[src/rtl/uart_frame_pkg.sv]
// Shared types and constants for the UART command-frame parser.
//   frm_state_t  : parser FSM states
//   err_code_t   : framing error causes reported on o_err_code
//   SOF_BYTE_DEFAULT, timeout_clks() : default marker and timeout length helper
package uart_frame_pkg;

    typedef enum logic [2:0] {
        S_IDLE = 3'd0,
        S_CMD  = 3'd1,
        S_LEN  = 3'd2,
        S_PAY  = 3'd3,
        S_CHK  = 3'd4,
        S_HOLD = 3'd5
    } frm_state_t;

    typedef enum logic [2:0] {
        ERR_NONE    = 3'd0,
        ERR_BAD_LEN = 3'd1,
        ERR_BAD_CHK = 3'd2,
        ERR_TIMEOUT = 3'd3,
        ERR_OVERRUN = 3'd4
    } err_code_t;

    localparam logic [7:0] SOF_BYTE_DEFAULT = 8'hA5;

    // Inter-byte timeout in clocks: one byte time is 10 bit times (start + 8 data + stop).
    function automatic int unsigned timeout_clks(input int unsigned clk_hz,
                                                 input int unsigned baud,
                                                 input int unsigned n_bytes);
        return (clk_hz / baud) * 10 * n_bytes;
    endfunction

endpackage

[src/rtl/frame_payload_buf.sv]
// Payload register file for one command frame.
//   i_clk            : clock
//   i_we/i_waddr/i_wdata : synchronous write port
//   i_raddr/o_rdata  : asynchronous read port
module frame_payload_buf #(
    parameter int unsigned DEPTH = 8,
    parameter int unsigned AW    = 3
) (
    input  logic          i_clk,
    input  logic          i_we,
    input  logic [AW-1:0] i_waddr,
    input  logic [7:0]    i_wdata,
    input  logic [AW-1:0] i_raddr,
    output logic [7:0]    o_rdata
);

    logic [7:0] mem [DEPTH];

    // Contents need no reset: they are only read while a validated frame is held.
    always_ff @(posedge i_clk) begin
        if (i_we) begin
            mem[i_waddr] <= i_wdata;
        end
    end

    assign o_rdata = mem[i_raddr];

endmodule

[src/rtl/uart_frame_rx.sv]
// Frame parser: SOF, CMD, LEN, payload, XOR checksum -> held command with valid/ready.
//   i_clk, i_rst          : clock, synchronous active-high reset
//   i_rx_dv, i_rx_byte    : byte strobe from the UART receiver
//   o_cmd_valid, i_cmd_ready, o_cmd, o_len : held frame and handshake
//   i_rd_addr, o_rd_data  : combinational payload read port
//   o_err, o_err_code     : one-cycle error pulse and sticky cause
//   o_busy                : parser is not idle
module uart_frame_rx
    import uart_frame_pkg::*;
#(
    parameter int unsigned CLK_FREQ_HZ   = 25_000_000,
    parameter int unsigned BAUD_RATE     = 115200,
    parameter int unsigned MAX_PAYLOAD   = 8,
    parameter logic [7:0]  SOF_BYTE      = SOF_BYTE_DEFAULT,
    parameter int unsigned TIMEOUT_BYTES = 4,
    localparam int unsigned LW = $clog2(MAX_PAYLOAD + 1),
    localparam int unsigned AW = (MAX_PAYLOAD > 1) ? $clog2(MAX_PAYLOAD) : 1
) (
    input  logic          i_clk,
    input  logic          i_rst,
    input  logic          i_rx_dv,
    input  logic [7:0]    i_rx_byte,
    output logic          o_cmd_valid,
    input  logic          i_cmd_ready,
    output logic [7:0]    o_cmd,
    output logic [LW-1:0] o_len,
    input  logic [AW-1:0] i_rd_addr,
    output logic [7:0]    o_rd_data,
    output logic          o_err,
    output logic [2:0]    o_err_code,
    output logic          o_busy
);

    localparam int unsigned TIMEOUT_CLKS = timeout_clks(CLK_FREQ_HZ, BAUD_RATE, TIMEOUT_BYTES);
    localparam int unsigned TW = (TIMEOUT_CLKS > 2) ? $clog2(TIMEOUT_CLKS) : 1;

    frm_state_t    state_q, state_d;
    logic [7:0]    chk_q, chk_d;
    logic [AW-1:0] idx_q, idx_d;
    logic [TW-1:0] cnt_q, cnt_d;
    logic [7:0]    cmd_lat_q, cmd_lat_d;
    logic [LW-1:0] len_lat_q, len_lat_d;
    logic          valid_q, valid_d;
    logic [7:0]    out_cmd_q, out_cmd_d;
    logic [LW-1:0] out_len_q, out_len_d;
    logic          err_q, err_d;
    err_code_t     err_code_q, err_code_d;
    logic          busy_q;
    logic          wr_en_c;

    // State and output registers.
    always_ff @(posedge i_clk) begin
        if (i_rst) begin
            state_q    <= S_IDLE;
            chk_q      <= '0;
            idx_q      <= '0;
            cnt_q      <= '0;
            cmd_lat_q  <= '0;
            len_lat_q  <= '0;
            valid_q    <= 1'b0;
            out_cmd_q  <= '0;
            out_len_q  <= '0;
            err_q      <= 1'b0;
            err_code_q <= ERR_NONE;
            busy_q     <= 1'b0;
        end else begin
            state_q    <= state_d;
            chk_q      <= chk_d;
            idx_q      <= idx_d;
            cnt_q      <= cnt_d;
            cmd_lat_q  <= cmd_lat_d;
            len_lat_q  <= len_lat_d;
            valid_q    <= valid_d;
            out_cmd_q  <= out_cmd_d;
            out_len_q  <= out_len_d;
            err_q      <= err_d;
            err_code_q <= err_code_d;
            busy_q     <= (state_d != S_IDLE);
        end
    end

    // Next-state, datapath and output decode.
    always_comb begin
        state_d    = state_q;
        chk_d      = chk_q;
        idx_d      = idx_q;
        cnt_d      = cnt_q;
        cmd_lat_d  = cmd_lat_q;
        len_lat_d  = len_lat_q;
        valid_d    = valid_q;
        out_cmd_d  = out_cmd_q;
        out_len_d  = out_len_q;
        err_d      = 1'b0;
        err_code_d = err_code_q;
        wr_en_c    = 1'b0;

        // Inter-byte timeout; a byte arriving on the expiry cycle takes priority.
        if (state_q inside {S_CMD, S_LEN, S_PAY, S_CHK}) begin
            if (i_rx_dv) begin
                cnt_d = '0;
            end else if (cnt_q == TW'(TIMEOUT_CLKS - 1)) begin
                cnt_d      = '0;
                err_d      = 1'b1;
                err_code_d = ERR_TIMEOUT;
                state_d    = S_IDLE;
            end else begin
                cnt_d = cnt_q + TW'(1);
            end
        end else begin
            cnt_d = '0;
        end

        unique case (state_q)
            S_IDLE: begin
                if (i_rx_dv && (i_rx_byte == SOF_BYTE)) begin
                    chk_d   = '0;
                    state_d = S_CMD;
                end
            end
            S_CMD: begin
                if (i_rx_dv) begin
                    cmd_lat_d = i_rx_byte;
                    chk_d     = i_rx_byte;
                    state_d   = S_LEN;
                end
            end
            S_LEN: begin
                if (i_rx_dv) begin
                    chk_d     = chk_q ^ i_rx_byte;
                    len_lat_d = LW'(i_rx_byte);
                    idx_d     = '0;
                    if (i_rx_byte > 8'(MAX_PAYLOAD)) begin
                        err_d      = 1'b1;
                        err_code_d = ERR_BAD_LEN;
                        state_d    = S_IDLE;
                    end else if (i_rx_byte == 8'h00) begin
                        state_d = S_CHK;
                    end else begin
                        state_d = S_PAY;
                    end
                end
            end
            S_PAY: begin
                if (i_rx_dv) begin
                    wr_en_c = 1'b1;
                    chk_d   = chk_q ^ i_rx_byte;
                    idx_d   = idx_q + AW'(1);
                    if (LW'(idx_q) == (len_lat_q - LW'(1))) begin
                        state_d = S_CHK;
                    end
                end
            end
            S_CHK: begin
                if (i_rx_dv) begin
                    if (i_rx_byte == chk_q) begin
                        out_cmd_d = cmd_lat_q;
                        out_len_d = len_lat_q;
                        valid_d   = 1'b1;
                        state_d   = S_HOLD;
                    end else begin
                        err_d      = 1'b1;
                        err_code_d = ERR_BAD_CHK;
                        state_d    = S_IDLE;
                    end
                end
            end
            S_HOLD: begin
                // Bytes arriving while a frame is held are dropped, never written.
                if (i_rx_dv) begin
                    err_d      = 1'b1;
                    err_code_d = ERR_OVERRUN;
                end
                if (i_cmd_ready) begin
                    valid_d = 1'b0;
                    state_d = S_IDLE;
                end
            end
            default: begin
                state_d = S_IDLE;
            end
        endcase
    end

    frame_payload_buf #(
        .DEPTH (MAX_PAYLOAD),
        .AW    (AW)
    ) u_payload_buf (
        .i_clk   (i_clk),
        .i_we    (wr_en_c),
        .i_waddr (idx_q),
        .i_wdata (i_rx_byte),
        .i_raddr (i_rd_addr),
        .o_rdata (o_rd_data)
    );

    assign o_cmd_valid = valid_q;
    assign o_cmd       = out_cmd_q;
    assign o_len       = out_len_q;
    assign o_err       = err_q;
    assign o_err_code  = err_code_q;
    assign o_busy      = busy_q;

endmodule

[config.mk]
export PLATFORM = asap7
export DESIGN_NAME = uart_frame_rx
export DESIGN_NICKNAME = d
export VERILOG_FILES = /design/src/rtl/uart_frame_pkg.sv /design/src/rtl/frame_payload_buf.sv /design/src/rtl/uart_frame_rx.sv
export SDC_FILE = /design/constraint.sdc
export NUM_CORES = 1
export LEC_CHECK = 0
export ABC_AREA = 0
export BUFFER_PORTS_ARGS = -buffer_cell BUFx2_ASAP7_75t_R
export CORE_ASPECT_RATIO = 0.8
export CORE_MARGIN = 1
export CORE_UTILIZATION = 55
export CORNER = WC
export DETAILED_ROUTE_END_ITERATION = 10
export PLACE_DENSITY = 0.79
export SLEW_MARGIN = 20
export SYNTH_ARGS = -nofsm -noshare
export SYNTH_HDL_FRONTEND = slang
export SYNTH_HIERARCHICAL = 1
export SYNTH_MINIMUM_KEEP_SIZE = 0
export SYNTH_SLANG_ARGS = --single-unit
[constraint.sdc]
# times in ps, capacitances in fF
create_clock -name i_clk -period 870 [get_ports i_clk]
set_input_delay 43.5 -clock i_clk [delete_from_list [all_inputs] [get_ports i_clk]]
set_output_delay 43.5 -clock i_clk [all_outputs]
set_load 1 [all_outputs]
Word level (Yosys, flattened, before mapping)
Memory sizes are Yosys's and may differ from the RTL's.
Index checks and enable logic that the tools add are counted.
{ "word_totals": {"regBits": 58, "ram_bits": 64, "inputBits": 15, "out_inout_bits": 26, "wordCells": 99, "mem_count": 1} }
{ "op_classes": {"addsub": 3, "order_cmp": 1, "eq_ne": 17, "mux": 47, "bitwise_logic": 2, "n_reduce_logical": 16} }
{ "mem_list": {"columns": ["memory", "depth", "word_bits", "rd", "rd_clocked_by_memory_dff", "wr", "line", "rtl"], "rows": [
  ["u_payload_buf.mem", 8, 8, 1, 0, 1, "frame_payload_buf.sv:17", "logic [7:0] mem [DEPTH];"]
]} }
{ "ops": {"columns": ["op", "count"], "rows": [
  ["3-bit two-way mux", 23],
  ["8-bit two-way mux", 3],
  ["8-bit one-hot mux with 3 select lines", 1],
  ["3-bit one-hot mux with 6 select lines", 1],
  ["1-bit two-way mux", 15],
  ["14-bit by 1-bit adder with 14-bit output, second input constant", 1],
  ["14-bit == test, second input constant", 1],
  ["2-bit inequality test, second input constant", 6],
  ["3-bit one-hot mux with 3 select lines", 1],
  ["8-bit == test", 1],
  ["8-bit == test, second input constant", 1],
  ["8-bit by 4-bit greater-than comparator with 1-bit output, second input constant", 1],
  ["8-bit zero test", 1],
  ["4-bit AND reduction", 2],
  ["8-bit XOR", 1],
  ["3-bit by 2-bit == test with 1-bit output, second input constant", 2],
  ["3-bit == test, second input constant", 2],
  ["3-bit one-hot mux with 2 select lines", 1],
  ["3-bit AND reduction", 2],
  ["3-bit nonzero test", 2],
  ["3-bit by 4-bit == test with 1-bit output", 1],
  ["2-bit by 1-bit inequality test with 1-bit output, second input constant", 2],
  ["2-bit AND reduction", 2],
  ["2-bit nonzero test", 2],
  ["other kinds (11)", 11]
]} }

Longest topological paths before layout
Gate-level depths: netlist of run 1.
{ "logic_depth": {"depth_word": 8, "depth_mapped": 10, "mapped_depth_nobuf": 7} }

Cells and area by module
Netlist of run 1, hierarchy kept.
{ "modules_own_cells": {"columns": ["mod", "n_inst", "cells_each", "area_each_um2"], "rows": [
  ["uart_frame_rx", 1, 397, 47.502],
  ["frame_payload_buf", 1, 337, 43.988]
]} }

Least setup slack after synthesis of run 1
No wires, ideal clock.
{ "synth_timing": {"path_kind": "register to register", "startpoint": "register cnt_q[0]", "endpoint": "register cnt_q[13]", "setup_time_ps": 29.2, "arrival_ps": 468.9, "required_time_ps": 840.8, "slack_ps": 371.9, "stages_incl_launch_ff": 7, "period_less_slack_ps": 498.1, "cell_sequence": "DFFHQNx1 -> OR5x2 -> OR4x2 -> OR4x1 -> OR3x1 -> NAND2x1 -> AND3x2"} }
{ "synth_between": {"elab_chain_len": 2} }
{ "synth_rtl": {"columns": ["element", "line", "rtl"], "rows": [
  ["from (decl)", "uart_frame_rx.sv:40", "logic [TW-1:0] cnt_q, cnt_d;"],
  ["from (signal assigned)", "uart_frame_rx.sv:70", "cnt_q <= cnt_d;"],
  ["parallel branches: the longest is 2 deep, another holds 14-bit by 1-bit adder with 14-bit output", null, null]
]} }
Parallel ways; which one is timed is not known.
A chain may end at the register's enable or synchronous reset.

Worst setup path after layout of run 1
{ "layout_timing": {"startpoint": "register state_q[2]", "endpoint": "memory u_payload_buf.mem[2][5]"} }
{ "layout_between": {"elab_chain_len": 4} }
{ "layout_rtl": {"columns": ["element", "line", "rtl"], "rows": [
  ["from (decl)", "uart_frame_rx.sv:37", "frm_state_t state_q, state_d;"],
  ["from (signal assigned)", "uart_frame_rx.sv:67", "state_q <= state_d;"],
  ["3-bit by 2-bit == test with 1-bit output", "uart_frame_rx.sv:113", "unique case (state_q)"],
  ["1-bit two-way mux", "uart_frame_rx.sv:113", null],
  ["named net wr_en_c", "uart_frame_rx.sv:49", "logic wr_en_c;"],
  ["1-bit two-way mux", "frame_payload_buf.sv:21", "if (i_we) begin"],
  ["1-bit two-way mux (implied by the code)", "frame_payload_buf.sv:22", "mem[i_waddr] <= i_wdata;"],
  ["to (decl)", "frame_payload_buf.sv:17", null]
]} }
The timed path passes the listed nets, and every way through them passes these cells.

==> results of run 1 <==
==> placed cells by master, fill, tap and decap left out <==
master,n
OR5x1,4
BUFx10,19
NAND3x1,1
XNOR2x2,12
OA31x2,1
OAI21x1,1
OA211x2,63
AND5x1,1
XOR2x2,2
BUFx2,57
AND3x2,5
INVx2,3
OR3x1,14
OR2x4,2
OR5x2,1
AO22x1,2
BUFx24,2
OR4x1,22
OA21x2,35
OAI22x1,1
AO221x1,2
BUFx4f,4
INVx1,86
NOR2x1,52
BUFx4,1
BUFx3,1
AND4x1,6
NAND2x1,107
OR2x2,8
AO21x1,67
AND2x2,14
AO211x2,1
OR4x2,1
AOI21x1,13
AND3x1,17
DFFHQNx1,122
INVx3,2
NOR3x1,1
==> cell families after synthesis <==
family          share of synthesized area
simple gates                        0.255
xor+xnor                           0.0245
compound gates                      0.214
buf+inv                             0.118
flops                               0.389
==> state kept, by name (all words and copies together) (netlist names), 3 cells and up <==
register,flops
chk_q,8
cmd_lat_q,8
cnt_q,14
idx_q,3
len_lat_q,4
o_cmd,8
o_err_code,3
o_len,4
state_q,3
u_payload_buf/mem,64
==> worst max-delay path by stage <==
stage                                        endpoint  slack (ps)  cells after the start
finish              u_payload_buf/mem[2][5]$_DFFE_PP_         310                      7
global route        u_payload_buf/mem[2][5]$_DFFE_PP_         289                      7
CTS                 u_payload_buf/mem[2][5]$_DFFE_PP_         317                      7
detailed placement  u_payload_buf/mem[2][5]$_DFFE_PP_         320                      7
global placement    u_payload_buf/mem[2][2]$_DFFE_PP_         334                      7
floorplan                        cnt_q[13]$_SDFF_PP0_         372                      6
==> cells in the mapped netlist <==
cell	count	area share
AO22x1	2	0.0029
BUFx3	7	0.0067
OA211x2	63	0.080
AND5x1	1	0.0013
OAI22x1	1	0.0016
AOI21x1	13	0.017
OR5x2	1	0.0014
BUFx6f	9	0.014
INVx2	3	0.0019
OR3x1	14	0.013
OAI21x1	1	0.0013
NAND3x1	1	0.0018
OR4x1	22	0.025
NAND2x1	107	0.10
OR2x4	2	0.0025
AO221x1	2	0.0032
XOR2x2	2	0.0035
AO21x1	67	0.064
OA21x2	35	0.039
BUFx4f	2	0.0025
AND4x1	6	0.0067
INVx1	86	0.041
OR4x2	1	0.0013
OR2x2	8	0.0076
NOR2x1	52	0.050
NOR3x1	1	0.0018
BUFx2	43	0.034
AND2x2	14	0.013
AND3x1	17	0.016
BUFx12f	6	0.017
AO211x2	1	0.0025
AND3x2	5	0.0056
DFFHQNx1	122	0.39
XNOR2x2	12	0.021
OR5x1	4	0.0051
OA31x2	1	0.0024
==> timing repair <==
action                                 4_1_cts  5_1_grt
gates resized for setup                      0        0
hold buffers                                12        0
endpoints found under the hold margin       71        0
==> worst max-delay path: stages (launching register included) <==
cell      delay, ps
DFFHQNx1        158
NAND2x1          55
NOR2x1           35
AND2x2           55
INVx2            19
OR4x1           128
NAND2x1          42
OA21x2           39
==> per-layer routing <==
layer / wire [microns] / GRT usage / up-vias / part of all wire
M7: 0 / 0 / - / 0
M5: 30 / 0.0220 / 3 / 0.019
M2: 646 / 0.207 / 3151 / 0.41
M3: 784 / 0.187 / 297 / 0.49
M4: 128 / 0.0317 / 40 / 0.080
M6: 2 / 0 / 0 / 0.0013
M1: - / - / 2442 / -
==> power breakdown <==
| part | total [mW] | internal, mW | switching (mW) |
|---|---|---|---|
| combinational | 0.0135 | 0.00539 | 0.00733 |
| sequential | 0.131 | 0.131 | 0.0000368 |
| clock | 0.154 | 0.102 | 0.0514 |
| total | 0.299 | 0.239 | 0.0587 |
==> cell type report <==
class | count | area (sq um)
Multi-Input combinational cell | 456 | 45.1
Tap cell | 84 | 2.45
Fill cell | 805 | 66.1
Timing Repair Buffer | 55 | 4.02
Clock inverter | 2 | 0.146
Clock buffer | 29 | 5.54
Sequential cell | 122 | 35.6
Inverter | 89 | 3.94
==> results.md, run 1 <==
- Unrepaired setup endpoints after global routing: no
- F_max: between 1.5 and 2 GHz
- Power per cell area: between 3000 and 4000 nW/um^2
- Final setup margin: slightly above 300 ps
- R2r setup slk: 310 ps
- CP startpoint: state_q[2]$_SDFF_PP0_
- Syn_nets: about 750
- Hold Crit Depth: 3
- Outcome: finished, final reports clean
- First-pass GRT wire length: approximately 2600 microns
- Worst Tran Pin Value: about 240 ps
- Fin nets: between 700 and 800
- Worst hold slack: 12.9 ps
- Die Span X: approximately 16 microns
- Hold Startpoint: i_rx_dv
- Layout area overhead: 5.78%
- Clk sink count: 122
- CP max FO: 18
- Hold/Removal Path Class: input pin to register
- Final Core Density: 0.594
- I/O Buffers: 40
- Vias/cell: slightly above 7
- FF+latch count, synth: 122
- Initial DRC count: 154
- Yosys warnings: 33
- Final WL: ~1600 microns
- Leak Pwr: around 1300 nW
- Final ANT Viol Nets: 0
- Number of global-route vias before repair: around 5,600
- Dpl cells: ~790
- All-Layer GR Usage: 0.0919
- Arrival time at the worst endpoint: approximately 660 ps
- Synth cell types: 36
- CTS Buffer Depth: 2
- Die height: approximately 14 microns
- Worst R2R Start: state_q[2]$_SDFF_PP0_
- Skew-Pair Late Insertion Delay: 122 ps
- Worst setup SP type: register
- Slew Limit Fails: 0
- Wire per inst: approximately 1.9 microns
- Placed Area: around 90 sq um
- TritonCTS Buffers: 17
- Post-route clock skew: between 7 and 8 ps
- Mapped Area: around 91 sq um
- Final min period: 560 ps
- Final Power: between 0.2 and 0.3 mW
- Hold endpoint: o_err_code[1]$_SDFF_PP0_
- Die Area: 222 sq um
- Ant diodes: 0
- Core Rows: 42
- Gpl congestion: approximately 0.57
- R2R Path End: u_payload_buf/mem[2][5]$_DFFE_PP_
- Router iterations before antenna repair: 4
- VDD IR max: 1.49 mV
- Pin count of the biggest net entering global routing: 40
- Max Cap Violations: 0
- Core ar.: roughly 160 sq um
- Final Non-Filler Cells: roughly 840
- Final worst-path cycle share: 0.643
- H-tree levels: 4
- # setup viols final: 0
- Crit Path Category: register to register
- Final hold viol count: 0
- Crit path capture type: register
- Initial Util: 0.562
- Avg Synthesized Cell Area: roughly 0.12 sq um
- Seq/Total Area, Yosys: 0.389
- GRT overflow: 0
- Layout cell share with drive strength beyond 1: 0.311
- Design area: between 90 and 100 sq um
- Clock root buffer: BUFx4
- Post-Place Worst Slack: roughly 320 ps
- Syn Inst Count: 734
- Post-CTS setup buffer count: 0
- Ports: just over 40
- Via count: 5,933
- Critical Path RT: about 970 ps
- Relative slew slack: 0.256
- Reg2Reg Depth: 7
- CTS tree: built
- Post-route DRC: 0
- Detailed placer's ending HPWL: approximately 1100 microns
- Final TNS setup: 0 ps
- Reg clk slew, reported paths: about 21 ps
Power figures use the tool's default switching activity.
==> inputs of run 2 (changes only) <==
Clock period 870 ps to 580 ps, I/O delays scaled along.
==> results.md, run 2 (synthesized netlist as in run 1, its figures left out) <==
- Outcome: finished, final reports clean
- Worst Tran Pin Value: 164 ps (-74.4 ps)
- Ports: 41 (unchanged)
- Detailed placer's ending HPWL: 1080 microns (-1.0%)
- Max Cap Violations: 0 (unchanged)
- Gpl congestion: 0.547 (-3.4%)
- Die height: 13.5 microns (unchanged)
- CP max FO: 12 (-6)
- F_max: 1.94 GHz (+8.4%)
- Power per cell area: 4380 nW/um^2 (+42%)
- Final TNS setup: 0 ps (unchanged)
- CTS tree: built
- CTS resizes: 0 (unchanged)
- Final min period: 517 ps (-43.2 ps)
- VDD IR max: 2.08 mV (+40%)
- # setup viols final: 0 (unchanged)
- Placed Area: 91.9 sq um (+1.9%)
- Die Span X: 16.4 microns (unchanged)
- Unrepaired setup endpoints after global routing: no
- Clock root buffer: BUFx4
- CTS Buffer Depth: 2 (unchanged)
- Final hold viol count: 0 (unchanged)
- Critical Path RT: 692 ps (-276 ps)
- Vias/cell: 7.18 (+1.3%)
- First-pass GRT wire length: 2650 microns (+0.68%)
- Via count: 6,168 (+4.0%)
- Hold/Removal Path Class: input pin to register
- Die Area: 222 sq um (unchanged)
- Post-route clock skew: 7.30 ps (-0.230 ps)
- Fin nets: 779 (+3.0%)
- Skew-Pair Late Insertion Delay: 123 ps (about the same)
- Most common cell after layout, fill and taps aside: DFFHQNx1
- Biggest regs: u_payload_buf/mem: 64 flops, cnt_q: 14 flops
- Commonest non-fill, non-tap cells in the layout: 122 x DFFHQNx1, 107 x NAND2x1, 86 x INVx1, 77 x BUFx2, 67 x AO21x1
- Post-CTS Hold Buffers: 17 (+5)
- Reg clk slew, reported paths: 21 ps (about the same)
- Ant diodes: 0 (unchanged)
- Leak Pwr: 1330 nW (+2.7%)
- Wire per inst: 1.89 microns (-0.66%)
- Core ar.: 163 sq um (unchanged)
- Final worst-path cycle share: 0.891 (+0.247)
- Number of global-route vias before repair: 5,706 (+1.9%)
- I/O Buffers: 40 (unchanged)
- Top reg by flops: u_payload_buf/mem
- Slew Limit Fails: 0 (unchanged)
- All-Layer GR Usage: 0.0926 (+0.000671)
- GRT overflow: 0 (unchanged)
- Worst hold slack: 4.76 ps (-8.09 ps)
- Largest register FFs: 64 (unchanged)
- Final Core Density: 0.604 (+0.00994)
- Post-CTS setup buffer count: 0 (unchanged)
- Crit Path Category: register to register
- Clk sink count: 122 (unchanged)
- Layout cell share with drive strength beyond 1: 0.330 (+0.0196)
- Initial DRC count: 179 (+16%)
- Arrival time at the worst endpoint: 629 ps (-29 ps)
- Post-route DRC: 0 (unchanged)
- Final ANT Viol Nets: 0 (unchanged)
- Final WL: 1620 microns (+1.9%)
- TritonCTS Buffers: 17 (unchanged)
- Layout area overhead: 7.55%
- Core Rows: 42 (unchanged)
- Relative slew slack: 0.488 (+0.232)
- Router iterations before antenna repair: 4 (unchanged)
- Design area: 98.4 sq um (+1.7%)
- H-tree levels: 4 (unchanged)
- Pin count of the biggest net entering global routing: 37 (-7.5%)
- Worst setup SP type: register
- Initial Util: 0.562 (unchanged)
- Crit path capture type: register
run 2: power by group:
| group | internal, mW | switching (mW) |
|---|---|---|
| clock | 0.136 | 0.0764 |
| combinational | 0.00939 | 0.0113 |
| sequential | 0.196 | 0.0000480 |
| total | 0.342 | 0.0877 |
run 2: worst paths after layout:
path,startpoint,end,slack [ps],cells past startpoint
worst max register to register,state_q[2]$_SDFF_PP0_,o_busy$_SDFF_PP0_,63,6
worst max-delay path,state_q[2]$_SDFF_PP0_,o_busy$_SDFF_PP0_,63,6
worst min-delay path,i_rx_byte[2],u_payload_buf/mem[0][2]$_DFFE_PP_,5,3
worst min register to register,u_payload_buf/mem[4][2]$_DFFE_PP_,u_payload_buf/mem[4][2]$_DFFE_PP_,98,2
run 2: per-layer routing:
layer	vias to the layer above	routed length, microns	GRT usage
M7	-	0	0
M2	3325	646	0.213
M5	2	33	0.0231
M1	2487	-	-
M3	313	795	0.183
M4	41	148	0.0332
M6	0	0	0
run 2: critical path, cell delays in order (launching register included):
cell and delay, ps:
DFFHQNx1 127, INVx1 65, XNOR2x2 74, OR5x1 106, AO221x1 55, AO21x1 39, OA31x2 38
run 2: cell type report:
class	instances	area, sq um
clock buffer	27	4.90
clock inverter	3	0.277
fill	789	64.5
inverter	89	3.94
multi-input combinational	456	45.1
sequential	122	35.6
tap	84	2.45
timing repair buffer	78	6.15
run 2: metrics by stage:
step / cells / total power, mW / setup slack [ps]
final: 859 / 0.431 / 63.4
after global routing: 859 / 0.440 / 46.7
after global placement: 809 / 0.222 / 71.7
after detailed placement: 811 / 0.223 / 63.7
after CTS: 858 / 0.432 / 65.0
after floorplan: 734 / 0.217 / 81.9
==> inputs of run 3 (changes only) <==
==> constraint.sdc (replaced) <==
# times in ps, capacitances in fF
create_clock -name i_clk -period 636 [get_ports i_clk]
set_input_delay 127.2 -clock i_clk [delete_from_list [all_inputs] [get_ports i_clk]]
set_output_delay 127.2 -clock i_clk [all_outputs]
set_load 1 [all_outputs]
==> results.md, run 3 (synthesized netlist as in run 1, its figures left out) <==
- Dpl cells: 808 (-0.37%)
- Reg clk slew, reported paths: 22 ps (about the same)
- Final hold viol count: 0 (unchanged)
- # setup viols final: 0 (unchanged)
- Final setup margin: 83.7 ps (+20.3 ps)
- Hold/Removal Path Class: input pin to register
- Most common cell after layout, fill and taps aside: DFFHQNx1
- Router iterations before antenna repair: 4 (unchanged)
- I/O Buffers: 40 (unchanged)
- R2r setup slk: 102 ps (+38 ps)
- Core Rows: 42 (unchanged)
- Ports: 41 (unchanged)
- GRT overflow: 0 (unchanged)
- Unrepaired setup endpoints after global routing: no
- Wire per inst: 1.92 microns (+1.4%)
- Final worst-path cycle share: 0.868
- M4 wire len: 157 microns (+6.1%)
- Leak Pwr: 1300 nW (-1.6%)
- Final ANT Viol Nets: 0 (unchanged)
- Slew Limit Fails: 0 (unchanged)
- Number of global-route vias before repair: 5,579 (-2.2%)
- Vias/cell: 7.20 (+0.20%)
- Worst setup SP type: input pin
- M2 WL: 668 microns (+3.4%)
- Core ar.: 163 sq um (unchanged)
- Skew-Pair Late Insertion Delay: 123 ps (about the same)
- R2R Path End: chk_q[3]$_SDFFE_PP0P_
- Hold endpoint: chk_q[7]$_SDFFE_PP0P_
- Layout cell share with drive strength beyond 1: 0.314 (-0.0159)
- Final min period: roughly 550 ps
- Fin nets: 760 (-2.4%)
- Critical Path RT: 509 ps (-183 ps)
- Worst Tran Pin Value: 241 ps (+77.4 ps)
- Pin count of the biggest net entering global routing: 37 (unchanged)
- CTS tree: built
- CP max FO: 36 (+24)
- TritonCTS Buffers: 17 (unchanged)
- Final Non-Filler Cells: 841 (-2.1%)
- WL M3: 757 microns (-4.8%)
- Arrival time at the worst endpoint: 425 ps (-204 ps)
- Die height: 13.5 microns (unchanged)
- Gpl congestion: 0.568 (+3.8%)
- Hold Crit Depth: 2 (-1)
- Final TNS setup: 0 ps (unchanged)
- Layout area overhead: 5.94%
- Crit Path Category: input pin to output pin
- Post-route clock skew: 7.73 ps (+0.432 ps)
- Initial Util: 0.562 (unchanged)
- Clock root buffer: BUFx4
- Final WL: 1610 microns (-0.74%)
- VDD IR max: 2.17 mV (+4.5%)
- Die Span X: 16.4 microns (unchanged)
- Initial DRC count: 163 (-8.9%)
- CTS Buffer Depth: 2 (unchanged)
- Power per cell area: 4060 nW/um^2 (-7.1%)
- Via count: 6,051 (-1.9%)
- Worst hold slack: 53.8 ps (+49.1 ps)
- Commonest non-fill, non-tap cells in the layout: 122 x DFFHQNx1, 107 x NAND2x1, 86 x INVx1, 67 x AO21x1, 63 x OA211x2
- First-pass GRT wire length: 2610 microns (-1.7%)
- Clk sink count: 122 (unchanged)
- F_max: approximately 1.8 GHz
- Reg2Reg Depth: 7 (+1)
- Outcome: finished, final reports clean
- CTS resizes: 0 (unchanged)
- Post-route DRC: 0 (unchanged)
- Post-CTS Hold Buffers: 0 (-17)
- Largest register FFs: 64 (unchanged)
- Biggest regs: u_payload_buf/mem: 64 flops, cnt_q: 14 flops
- H-tree levels: 4 (unchanged)
- Detailed placer's ending HPWL: 1130 microns (+4.3%)
- All-Layer GR Usage: 0.0915 (-0.00114)
- Hold Startpoint: i_rst
- Post-Place Worst Slack: 71.6 ps (+7.89 ps)
- Die Area: 222 sq um (unchanged)
- Relative slew slack: 0.246 (-0.242)
- Max Cap Violations: 0 (unchanged)
- Ant diodes: 0 (unchanged)
- Worst R2R Start: state_q[1]$_SDFF_PP0_
- Post-CTS setup buffer count: 0 (unchanged)
- Crit path capture type: output pin
- Top reg by flops: u_payload_buf/mem
## run 3: changes by cell type in the layout (fill, tap and decap cells not counted)
cell,change
BUFx12f,-1
BUFx16f,-1
BUFx2,-24
BUFx3,+1
BUFx6f,+3
INVx3,+3
INVx6,+1
## run 3: worst max-delay path by stage
| stage | start | to | slack, ps |
|---|---|---|---|
| after floorplan | i_rx_byte[3] | o_busy$_SDFF_PP0_ | 110 |
| after global placement | i_rx_byte[0] | o_cmd[2]$_SDFFE_PP0P_ | 84 |
| after detailed placement | i_rx_byte[0] | o_cmd[7]$_SDFFE_PP0P_ | 72 |
| after CTS | i_rd_addr[0] | o_rd_data[0] | 92 |
| after global routing | i_rd_addr[0] | o_rd_data[0] | 77 |
| final | i_rd_addr[0] | o_rd_data[0] | 84 |
## run 3: through the flow
stage / cell area, sq um / utilization / power [mW]
2_1_floorplan: 91.5 / - / 0.198
3_3_place_gp: 91.3 / 0.561 / 0.203
3_5_place_dp: 91.3 / 0.561 / 0.203
4_1_cts: 96.6 / 0.593 / 0.395
5_1_grt: 96.9 / 0.595 / 0.403
6_report: 96.9 / 0.595 / 0.394
## run 3: worst max-delay path: stages
cell and delay (ps):
BUFx3 43, BUFx6f 67, NAND2x1 21, OA211x2 58
OR4x1 64, BUFx2 35
## run 3: area by class of cell
| class | instances | area [sq um] |
|---|---|---|
| clock buffers | 24 | 4.68 |
| clock inverters | 7 | 0.612 |
| fillers | 829 | 66.0 |
| inverters | 89 | 3.94 |
| multi-input cells | 456 | 45.1 |
| flip-flops and latches | 122 | 35.6 |
| well taps | 84 | 2.45 |
| repair buffers | 59 | 4.56 |
## run 3: report_power, final
part	leakage, nW	switching, mW	total [mW]	internal, mW
Combinational	840	0.00977	0.0179	0.00726
Sequential	359	0.0000456	0.179	0.179
Clock	105	0.0739	0.197	0.123
Total	1300	0.0837	0.394	0.309
## run 3: routing by layer
metal | up-vias | share of wire | track usage
M1 | 2450 | - | -
M5 | 0 | 0.018 | 0.0210
M4 | 36 | 0.097 | 0.0314
M3 | 325 | 0.47 | 0.176
M7 | - | 0 | 0
M6 | 0 | 0 | 0
M2 | 3240 | 0.41 | 0.219
